--- src/rtl/cmd_seq_player.sv ---
// cmd_seq_player: plays a queue of 16-bit commands to RemoteComm one at a time,
// waiting after each for an acknowledge byte under a per-response timeout.
// Optional feature macro CMD_SEQ_RETRY_EN: resend each failing command once before failing.
module cmd_seq_player #(
  parameter int         DEPTH = 8,
  parameter int         TMO_W = 24,
  parameter logic [7:0] ACK   = 8'hA5
) (
  input  logic                     clk,
  input  logic                     rst,
  input  logic                     ld_vld,
  input  logic [15:0]              ld_cmd,
  output logic                     ld_rdy,
  input  logic                     start,
  input  logic                     abort,
  input  logic [TMO_W-1:0]         tmo_lim,
  output logic [15:0]              cmd,
  output logic                     snd_cmd,
  input  logic                     cmd_snt,
  input  logic                     resp_rdy,
  input  logic [7:0]               resp,
  output logic                     busy,
  output logic                     done,
  output logic                     pass,
  output logic [1:0]               err,
  output logic [$clog2(DEPTH)-1:0] fail_idx
);

  localparam int PW = $clog2(DEPTH);
  localparam int CW = PW + 1;

  localparam logic [1:0] ERR_OK    = 2'd0;
  localparam logic [1:0] ERR_TMO   = 2'd1;
  localparam logic [1:0] ERR_NACK  = 2'd2;
  localparam logic [1:0] ERR_ABORT = 2'd3;

  typedef enum logic [2:0] {
    IDLE, SEND, WAIT_SNT, WAIT_RESP, NEXT, FIN
  } state_t;

  state_t           state_q;
  logic [15:0]      mem_q [DEPTH];
  logic [PW-1:0]    wr_ptr_q;
  logic [PW-1:0]    rd_ptr_q;
  logic [CW-1:0]    qcnt_q;
  logic [PW-1:0]    pop_q;
  logic [TMO_W-1:0] tmo_q;
  logic [TMO_W-1:0] lim_q;

  logic [15:0]      cmd_q;
  logic             snd_q;
  logic             busy_q;
  logic             done_q;
  logic             pass_q;
  logic [1:0]       err_q;
  logic [PW-1:0]    fail_idx_q;

  logic             wr_en_d;
  logic [PW-1:0]    rd_ptr_inc_d;
  logic             retry_ok_d;

`ifdef CMD_SEQ_RETRY_EN
  logic             retry_q;
  // A command may be resent once; the flag clears when the command is popped
  assign retry_ok_d = ~retry_q;
`else
  assign retry_ok_d = 1'b0;
`endif

  // Loading is only allowed while idle so the queue never changes under playback
  assign ld_rdy       = ~busy_q & (qcnt_q != CW'(DEPTH));
  assign wr_en_d      = ld_vld & ld_rdy;
  assign rd_ptr_inc_d = rd_ptr_q + PW'(1);

  // Queue storage; occupancy is tracked by the pointers so no reset needed
  always_ff @(posedge clk) begin
    if (wr_en_d) begin
      mem_q[wr_ptr_q] <= ld_cmd;
    end
  end

  // Playback FSM, queue pointers and all registered outputs
  always_ff @(posedge clk) begin
    if (rst) begin
      state_q    <= IDLE;
      wr_ptr_q   <= '0;
      rd_ptr_q   <= '0;
      qcnt_q     <= '0;
      pop_q      <= '0;
      tmo_q      <= '0;
      lim_q      <= '0;
      cmd_q      <= '0;
      snd_q      <= 1'b0;
      busy_q     <= 1'b0;
      done_q     <= 1'b0;
      pass_q     <= 1'b0;
      err_q      <= ERR_OK;
      fail_idx_q <= '0;
`ifdef CMD_SEQ_RETRY_EN
      retry_q    <= 1'b0;
`endif
    end else if (abort && state_q != IDLE && state_q != FIN) begin
      // Abort beats any response, timeout or strobe arriving in the same cycle
      snd_q      <= 1'b0;
      err_q      <= ERR_ABORT;
      pass_q     <= 1'b0;
      fail_idx_q <= pop_q;
      rd_ptr_q   <= wr_ptr_q;
      qcnt_q     <= '0;
      done_q     <= 1'b1;
      state_q    <= FIN;
    end else begin
      case (state_q)
        IDLE: begin
          if (wr_en_d) begin
            wr_ptr_q <= wr_ptr_q + PW'(1);
          end
          qcnt_q <= qcnt_q + CW'(wr_en_d);
          if (start) begin
            busy_q     <= 1'b1;
            lim_q      <= tmo_lim;
            pop_q      <= '0;
            err_q      <= ERR_OK;
            fail_idx_q <= '0;
`ifdef CMD_SEQ_RETRY_EN
            retry_q    <= 1'b0;
`endif
            if (qcnt_q != '0) begin
              pass_q  <= 1'b0;
              cmd_q   <= mem_q[rd_ptr_q];
              snd_q   <= 1'b1;
              state_q <= SEND;
            end else begin
              // Nothing to play: an empty list trivially passes
              pass_q  <= 1'b1;
              done_q  <= 1'b1;
              state_q <= FIN;
            end
          end
        end

        SEND: begin
          snd_q   <= 1'b0;
          state_q <= WAIT_SNT;
        end

        WAIT_SNT: begin
          if (cmd_snt) begin
            tmo_q   <= '0;
            state_q <= WAIT_RESP;
          end
        end

        WAIT_RESP: begin
          tmo_q <= tmo_q + TMO_W'(1);
          if (resp_rdy && resp == ACK) begin
            state_q <= NEXT;
          end else if (resp_rdy || tmo_q == lim_q) begin
            // A response in the timeout cycle is judged on its value, not as a timeout
            if (retry_ok_d) begin
`ifdef CMD_SEQ_RETRY_EN
              retry_q <= 1'b1;
`endif
              snd_q   <= 1'b1;
              state_q <= SEND;
            end else begin
              err_q      <= resp_rdy ? ERR_NACK : ERR_TMO;
              fail_idx_q <= pop_q;
              rd_ptr_q   <= wr_ptr_q;
              qcnt_q     <= '0;
              done_q     <= 1'b1;
              state_q    <= FIN;
            end
          end
        end

        NEXT: begin
          rd_ptr_q <= rd_ptr_inc_d;
          qcnt_q   <= qcnt_q - CW'(1);
          pop_q    <= pop_q + PW'(1);
`ifdef CMD_SEQ_RETRY_EN
          retry_q  <= 1'b0;
`endif
          if (qcnt_q == CW'(1)) begin
            pass_q  <= 1'b1;
            done_q  <= 1'b1;
            state_q <= FIN;
          end else begin
            cmd_q   <= mem_q[rd_ptr_inc_d];
            snd_q   <= 1'b1;
            state_q <= SEND;
          end
        end

        FIN: begin
          done_q  <= 1'b0;
          busy_q  <= 1'b0;
          state_q <= IDLE;
        end

        default: begin
          state_q <= IDLE;
        end
      endcase
    end
  end

  assign cmd      = cmd_q;
  assign snd_cmd  = snd_q;
  assign busy     = busy_q;
  assign done     = done_q;
  assign pass     = pass_q;
  assign err      = err_q;
  assign fail_idx = fail_idx_q;

endmodule

--- config.mk ---
export PLATFORM = asap7
export DESIGN_NAME = cmd_seq_player
export DESIGN_NICKNAME = d
export VERILOG_FILES = /design/src/rtl/cmd_seq_player.sv
export SDC_FILE = /design/constraint.sdc
export NUM_CORES = 1
export LEC_CHECK = 0
export BUFFER_PORTS_ARGS = -buffer_cell BUFx2_ASAP7_75t_R
export CAP_MARGIN = 10
export CORE_AREA = 1 1 25.3 25.5
export CORNER = BC
export CTS_BUF_LIST = BUFx16f_ASAP7_75t_R
export DETAILED_ROUTE_END_ITERATION = 6
export DIE_AREA = 0 0 26.3 26.5
export PLACE_DENSITY_LB_ADDON = 0.05
export SYNTH_ARGS = -nofsm -noshare
export SYNTH_HDL_FRONTEND = slang
export SYNTH_SLANG_ARGS = --single-unit
--- constraint.sdc ---
# times in ps, capacitances in fF
create_clock -name clk -period 700 [get_ports clk]
set_input_delay 105 -clock clk [delete_from_list [all_inputs] [get_ports clk]]
set_output_delay 105 -clock clk [all_outputs]
set_load 2 [all_outputs]
==> results.json, run 1 <==
{
  "status": "completed",
  "crit_fanout": 49,
  "worstSetupPathType": "flip-flop to flip-flop",
  "yosys-top-cells-area": "DFFHQNx1 37%, OA211x2 11%, AO21x1 9.1%",
  "syn_nets": 1496,
  "postCtsResizedCells": 0,
  "clk_pin_slew_ps": 14,
  "crit_family": "compound AO/OA/AOI/OAI gates",
  "path_buf_inv": 1,
  "rsz0062_at_grt": "no",
  "arrival_ps": 392,
  "syn_inst": 1441,
  "avgViaCountPerCell": 7.57,
  "synth_area_leader_cell": "DFFHQNx1",
  "endpoint": "cmd[13]",
  "async_flop_share": 0,
  "synth_top_area_share": 0.366,
  "cp_common_cell": "OA211x2",
  "report.final.slew_viol_count": 0,
  "finalCriticalPeriod_ps": 340,
  "grt_pass1_vias": 11100,
  "ys_top_cells_by_count": "220 x DFFHQNx1, 182 x AO21x1, 182 x NAND2x1",
  "cts_hold_buf": 0,
  "globalRouteOverflowTotal": 0,
  "path_depth": 6,
  "core_area_sq_um": 589,
  "syn2layout_area_growth_pct": 6.02,
  "place.gp.congestion": 0.538,
  "yosysSeqAreaShare": 0.366,
  "hold_path.class": "flip-flop to flip-flop",
  "end_kind": "flip-flop",
  "grt_use_m2": 0.189,
  "dp_hpwl_um": 2860,
  "fmax_mhz": 2940,
  "dieArea_sq_um": 697,
  "drt_pass1_iterations": 4,
  "cts_max_level": 1,
  "post_cts.repair.setup_buffers": 0,
  "ant_nets": 0,
  "drc": 0,
  "die_w_um": 26.3,
  "cts_made_buffers": 15,
  "rows": 90,
  "r2r_slack_ps": 360,
  "p_leak_nw": 120,
  "hold_viol": 0,
  "clk_latency_ps": 56,
  "ys_ff_latch": 220,
  "setup_tns_ps": 0,
  "required_ps": 752,
  "reg2reg_to": "cmd[13]",
  "grt_max_degree": 131,
  "cellPowerDensity_mw_per_mm2": 12300,
  "grt_busiest_layer": "M2",
  "whs_ps": 45.3,
  "ir_worst_vdd_mv": 2.85,
  "layout.nets": 1504,
  "min_period_over_period": 0.486,
  "cp_slowest_cell": "DFFHQNx2",
  "pin_count": 81,
  "synth.most_common_cell": "DFFHQNx1",
  "grt.total_usage": 0.0777,
  "insertedDiodeCount": 0,
  "max_cap_violations": 0,
  "max_stage_delay_ps": 104,
  "grt.m3_usage": 0.157,
  "synthesis.area_sq_um": 175,
  "grt_pass1_wl_um": 6750,
  "worstMarginPinSlew_ps": 238,
  "yosysWarnings": 1,
  "synth_cell_type_count": 35,
  "drive_above_1_share": 0.273,
  "vias": 12400,
  "numPortBuffers": 80,
  "start_util": 0.297,
  "rr_worst_depth": 6,
  "synth-main-ff-cell": "DFFHQNx1",
  "cts.sinks": 220,
  "drt_iter0_drc": 268,
  "die_y_um": 26.5,
  "wl_um": 4640,
  "max_slew_margin": 0.256,
  "setup_violations": 0,
  "cts-root-buf": "BUFx16f",
  "path_cells": "INVx1 -> OA211x2 -> OR3x1 -> OA21x2 -> AO21x1 -> OA211x2",
  "clockBufferDepth": 3,
  "fin_skew_ps": 4.92,
  "cts_tree": "built",
  "wire_per_inst_um": 2.83,
  "grt.m4_usage": 0.0193,
  "synth.avg_cell_area_sq_um": 0.122,
  "worstSetupStartpointType": "flip-flop",
  "nFillCells": 2823
}
## sequential cells by signal (all words and copies together) (netlist names), named ones only
register and flops:
pass 1, fail_idx 3, state_q 3, tmo_q 24, rd_ptr_q 3, busy 1
snd_cmd 1, wr_ptr_q 3, qcnt_q 4, pop_q 3, err 2, cmd 16
lim_q 24, done 1, mem_q 128
## how the worst min path moves through the flow
stage	startpoint	endpoint	slack [ps]	depth (start not counted)
final	mem_q[7][13]	mem_q[7][13]	45	2
after global routing	mem_q[7][12]	mem_q[7][12]	46	2
after global placement	mem_q[7][8]	mem_q[7][8]	45	2
after CTS	mem_q[7][13]	mem_q[7][13]	45	2
after floorplan	mem_q[7][0]	mem_q[7][0]	44	2
after detailed placement	mem_q[7][12]	mem_q[7][12]	45	2
## area by class of cell
class / count / area (sq um) / area share
multi-input cells: 979 / 97.3 / 0.524
flip-flops and latches: 220 / 64.2 / 0.346
repair buffers: 93 / 7.46 / 0.0402
inverters: 140 / 6.18 / 0.0333
well taps: 180 / 5.25 / 0.0283
clock buffers: 15 / 4.81 / 0.0259
clock inverters: 10 / 0.583 / 0.00314
## logic make-up after synthesis
logic type | count (synthesis) | share of synthesized area
and+or+nand+nor | 514 | 0.263
AOI/OAI and AO/OA | 426 | 0.257
buffers and inverters | 242 | 0.0787
DFF | 220 | 0.366
xor gates and xnor gates | 39 | 0.0357
## worst reg2reg max path, stage delays in order, from the launching register on
cell,delay (ps)
DFFHQNx2,104
INVx1,101
OA211x2,60
OR3x1,22
OA21x2,14
AO21x1,15
OA211x2,22
## stage by stage
stage          total power, mW  worst slack, ps  utilization  cells  area, sq um
2_1_floorplan             1.76              412            -   1441          175
3_3_place_gp              1.91              345        0.305   1609          180
3_5_place_dp              1.91              344        0.305   1609          180
4_1_cts                   2.30              363        0.314   1634          185
5_1_grt                   2.37              346        0.315   1637          186
6_report                  2.28              360        0.315   1637          186
## placed cells by master, fill, tap and decap left out, types with 7 or more instances in the layout
cell type    n
BUFx16f     16
AND2x2      23
OR4x1       18
AO21x1     182
XNOR2x2      9
DFFHQNx1   217
INVx1      141
NOR2x1     138
AO221x1     11
NAND2x1    182
AND3x1      45
OA211x2    160
OR3x1       71
BUFx3        9
OR2x2       12
OAI21x1      9
BUFx2       80
XOR2x2      30
OR5x1        7
OA21x2      38
## power breakdown
part / internal (mW) / switching [mW] / total [mW]
combinational: 0.575 / 0.473 / 1.05
clock: 0.201 / 0.185 / 0.385
sequential: 0.700 / 0.147 / 0.846
## layer usage
layer / routed length, um / up-vias
M7: 0 / -
M1: - / 4939
M2: 2110 / 6997
M4: 262 / 60
M5: 79 / 0
M6: 0 / 0
M3: 2190 / 393
Note: power is estimated with default switching activity, not from simulation.
==> run 2: changes to the inputs <==
Clock period 700 ps to 284 ps, I/O delays scaled along.
==> results.json, run 2 (same netlist as run 1, synthesis figures left out) <==
{
  "fmax_mhz": 3820,
  "required_ps": 330,
  "worstMarginPinSlew_ps": 132,
  "ir_worst_vdd_mv": 7.42,
  "mostFrequentLayoutCell": "DFFHQNx1",
  "max_stage_delay_ps": 65,
  "post_cts.repair.setup_buffers": 0,
  "fin_util": 0.320,
  "cts-root-buf": "BUFx16f",
  "dp_slack_ps": 18.9,
  "cp_common_cell": "OR5x1",
  "p_leak_nw": 124,
  "status": "completed",
  "vias": 12500,
  "die_y_um": 26.5,
  "core_area_sq_um": 589,
  "hold_path.class": "input pin to flip-flop",
  "insertedDiodeCount": 0,
  "worstSetupStartpointType": "flip-flop",
  "layout_common_cells": "217 x DFFHQNx1, 182 x AO21x1, 182 x NAND2x1",
  "syn2layout_area_growth_pct": 7.70,
  "largest_reg_flops": 128,
  "wl_m2_um": 2080,
  "grt_pass1_vias": 11100,
  "cts_tree": "built",
  "dp_hpwl_um": 2930,
  "finalCriticalPeriod_ps": 262,
  "grt_pass1_wl_um": 6680,
  "drt_pass1_iterations": 4,
  "grt.total_usage": 0.0768,
  "arrival_ps": 308,
  "dieArea_sq_um": 697,
  "ant_nets": 0,
  "cp_slowest_cell": "DFFHQNx1",
  "wl_um": 4580,
  "cts_hold_buf": 0,
  "avgViaCountPerCell": 7.50,
  "report.final.slew_viol_count": 0,
  "die_w_um": 26.3,
  "max_cap_violations": 0,
  "reg.largest.list": "mem_q (128), lim_q (24), tmo_q (24)",
  "globalRouteOverflowTotal": 0,
  "layout_setup_ws_ps": 21.9,
  "clk_pin_slew_ps": 13,
  "rows": 90,
  "cellPowerDensity_mw_per_mm2": 30300,
  "drt_iter0_drc": 261,
  "min_period_over_period": 0.923,
  "whs_ps": 7.39,
  "nFillCells": 2814,
  "rsz0062_at_grt": "no",
  "pin_count": 81,
  "numPortBuffers": 80,
  "dr_wl_m3_um": 2220,
  "drive_above_1_share": 0.282,
  "cts.sinks": 220,
  "top_register": "mem_q",
  "setup_violations": 0,
  "end_kind": "flip-flop",
  "setup_tns_ps": 0,
  "hold_viol": 0,
  "postCtsResizedCells": 0,
  "drc": 0,
  "grt_max_degree": 53,
  "cts_max_level": 1,
  "wl_m4_um": 207,
  "start_util": 0.297,
  "cts_made_buffers": 15,
  "max_slew_margin": 0.587,
  "layout.nets": 1528,
  "regArea_sq_um": 64.2,
  "fin_skew_ps": 5.47,
  "place.gp.congestion": 0.543,
  "wire_per_inst_um": 2.76,
  "worstSetupPathType": "flip-flop to flip-flop",
  "multi_input_area_sq_um": 97.3,
  "path_cells": "INVx5 -> OR3x2 -> OR5x1 -> OR5x1 -> XOR2x2 -> AND2x4",
  "clk_latency_ps": 56,
  "clockBufferDepth": 3,
  "crit_fanout": 8
}
-- run 2: cell types whose count changed in the layout (fill, tap and decap cells not counted), moves of 2 or more --
cell,previous run,this run
BUFx3,9,21
INVx1,141,144
INVx2,6,2
BUFx6f,2,16
INVx3,2,0
-- run 2: metal layers --
| metal | GRT usage | share of wire |
|---|---|---|
| M7 | 0 | 0 |
| M6 | 0 | 0 |
| M5 | 0.0101 | 0.016 |
| M4 | 0.0122 | 0.045 |
| M3 | 0.158 | 0.49 |
| M2 | 0.190 | 0.45 |
-- run 2: critical path: cells and delay by family (launching register included) --
kind | cells | cell delay, ps
DFF | 1 | 65
buffers and inverters | 1 | 14
and+or+nand+nor | 4 | 138
xor gates and xnor gates | 1 | 34
-- run 2: path summary, 6_finish.rpt --
| check | slack [ps] | start | to | cells after the start |
|---|---|---|---|---|
| worst max-delay path | 22 | state_q[2] | tmo_q[14] | 6 |
| worst min-delay path | 7 | tmo_lim[17] | lim_q[17] | 2 |
| worst max register to register | 22 | state_q[2] | tmo_q[14] | 6 |
| worst min register to register | 45 | mem_q[7][2] | mem_q[7][2] | 2 |
-- run 2: stage by stage --
step	area (sq um)	std cells	power, mW
2_1_floorplan	175	1441	4.35
3_3_place_gp	183	1636	4.76
3_5_place_dp	183	1636	4.76
4_1_cts	189	1660	5.75
5_1_grt	189	1660	5.92
6_report	189	1660	5.71
-- run 2: final cells by class --
type / instances / area share
inverters: 140 / 0.0328
well taps: 180 / 0.0278
clock inverters: 7 / 0.00178
flip-flops and latches: 220 / 0.340
repair buffers: 117 / 0.0530
clock buffers: 17 / 0.0289
multi-input cells: 979 / 0.515
-- run 2: report_power, final --
group / internal, mW / total [mW] / switching (mW)
Combinational: 1.43 / 2.69 / 1.26
Sequential: 1.72 / 2.02 / 0.299
Clock: 0.551 / 0.999 / 0.448
==> run 3: changes to the inputs <==
Settings changed: PLACE_DENSITY set to 0.54, PLACE_DENSITY_LB_ADDON 0.05 to unset.
==> results.json, run 3 (same netlist as run 1, synthesis figures left out) <==
{
  "dr_wl_m3_um": 1820,
  "start_util": 0.297,
  "ir_worst_vdd_mv": 8.35,
  "fin_util": 0.322,
  "layout_common_cells": "217 x DFFHQNx1, 182 x AO21x1, 182 x NAND2x1",
  "instances_no_fill": 1664,
  "drt_iter0_drc": 339,
  "worstMarginPinSlew_ps": 125,
  "max_slew_margin": 0.611,
  "cts-root-buf": "BUFx16f",
  "largest_reg_flops": 128,
  "end_kind": "flip-flop",
  "finalCriticalPeriod_ps": 266,
  "cts_made_buffers": 15,
  "ant_nets": 0,
  "mostFrequentLayoutCell": "DFFHQNx1",
  "syn2layout_area_growth_pct": 8.36,
  "arrival_ps": 311,
  "avgViaCountPerCell": 7.58,
  "numPortBuffers": 80,
  "cts.sinks": 220,
  "rsz0062_at_grt": "no",
  "core_area_sq_um": 589,
  "grt_pass1_wl_um": 6100,
  "grt_max_degree": 67,
  "status": "completed",
  "rows": 90,
  "insertedDiodeCount": 0,
  "crit_fanout": 11,
  "p_leak_nw": 125,
  "wl_um": 4110,
  "layout.nets": 1530,
  "clockBufferDepth": 3,
  "wire_per_inst_um": 2.47,
  "die_y_um": 26.5,
  "place_inst": 1638,
  "postCtsResizedCells": 0,
  "required_ps": 329,
  "dieArea_sq_um": 697,
  "worstSetupStartpointType": "flip-flop",
  "cts_max_level": 1,
  "hold_path.class": "input pin to flip-flop",
  "cellPowerDensity_mw_per_mm2": 30100,
  "report.final.slew_viol_count": 0,
  "grt.total_usage": 0.0685,
  "vias": 12600,
  "cts_hold_buf": 0,
  "drc": 0,
  "globalRouteOverflowTotal": 0,
  "drive_above_1_share": 0.286,
  "wl_m2_um": 1870,
  "setup_tns_ps": 0,
  "topRoutingLayerUsed": "M5",
  "drt_pass1_iterations": 4,
  "die_w_um": 26.3,
  "place.gp.congestion": 0.550,
  "reg.largest.list": "mem_q (128), lim_q (24), tmo_q (24)",
  "dp_hpwl_um": 2710,
  "hold_viol": 0,
  "fmax_mhz": 3760,
  "grt_pass1_vias": 10900,
  "fin_skew_ps": 8.35,
  "wl_m4_um": 328,
  "worstSetupPathType": "flip-flop to flip-flop",
  "post_cts.repair.setup_buffers": 0,
  "pin_count": 81,
  "min_period_over_period": 0.936,
  "top_register": "mem_q",
  "clk_pin_slew_ps": 21,
  "cts_tree": "built",
  "clk_latency_ps": 59,
  "setup_violations": 0,
  "max_cap_violations": 0
}
-- run 3: changes by cell type in the layout (fill, tap and decap cells not counted), sizes merged --
cell     delta
BUF         +1
CKINVDC     +2
INV         +1
-- run 3: routing by layer --
layer  up-vias  GRT usage
M1        4992          -
M2        6980      0.178
M3         585      0.127
M4          59     0.0169
M5           0     0.0124
M6           0          0
M7           -          0
-- run 3: worst paths after layout --
path	start	end	slack (ps)	cells past startpoint
max	state_q[0]	cmd[7]	18	7
max reg2reg	state_q[0]	cmd[7]	18	7
min reg2reg	mem_q[7][12]	mem_q[7][12]	45	2
min	tmo_lim[7]	lim_q[7]	2	2
-- run 3: area by class of cell --
class	instances	area (sq um)
fill	2696	399
multi-input combinational	979	97.3
sequential	220	64.2
timing repair buffer	119	10.6
inverter	140	6.18
tap	180	5.25
clock buffer	16	5.13
clock inverter	10	1.24
-- run 3: where the power goes --
part / total (mW) / switching, mW / internal (mW)
sequential: 2.03 / 0.311 / 1.72
clock: 1.00 / 0.470 / 0.534
combinational: 2.68 / 1.23 / 1.45
total: 5.71 / 2.01 / 3.70
-- run 3: worst max-delay path, stage by stage (launching register included) --
cell and delay (ps):
DFFHQNx1 66, NAND3x1 39, NOR2x1 26, OR3x1 30
OR2x2 32, BUFx3 27, NAND2x1 10, OA211x2 20
-- run 3: through the flow --
stage	setup WS, ps	cell area, sq um	hold slack [ps]	power, mW
after floorplan	42.0	175	44.1	4.35
after global placement	25.2	184	45.0	4.73
after detailed placement	21.8	184	44.9	4.74
after CTS	23.5	190	2.07	5.73
after global routing	13.3	190	3.47	5.90
final	18.1	190	2.07	5.71
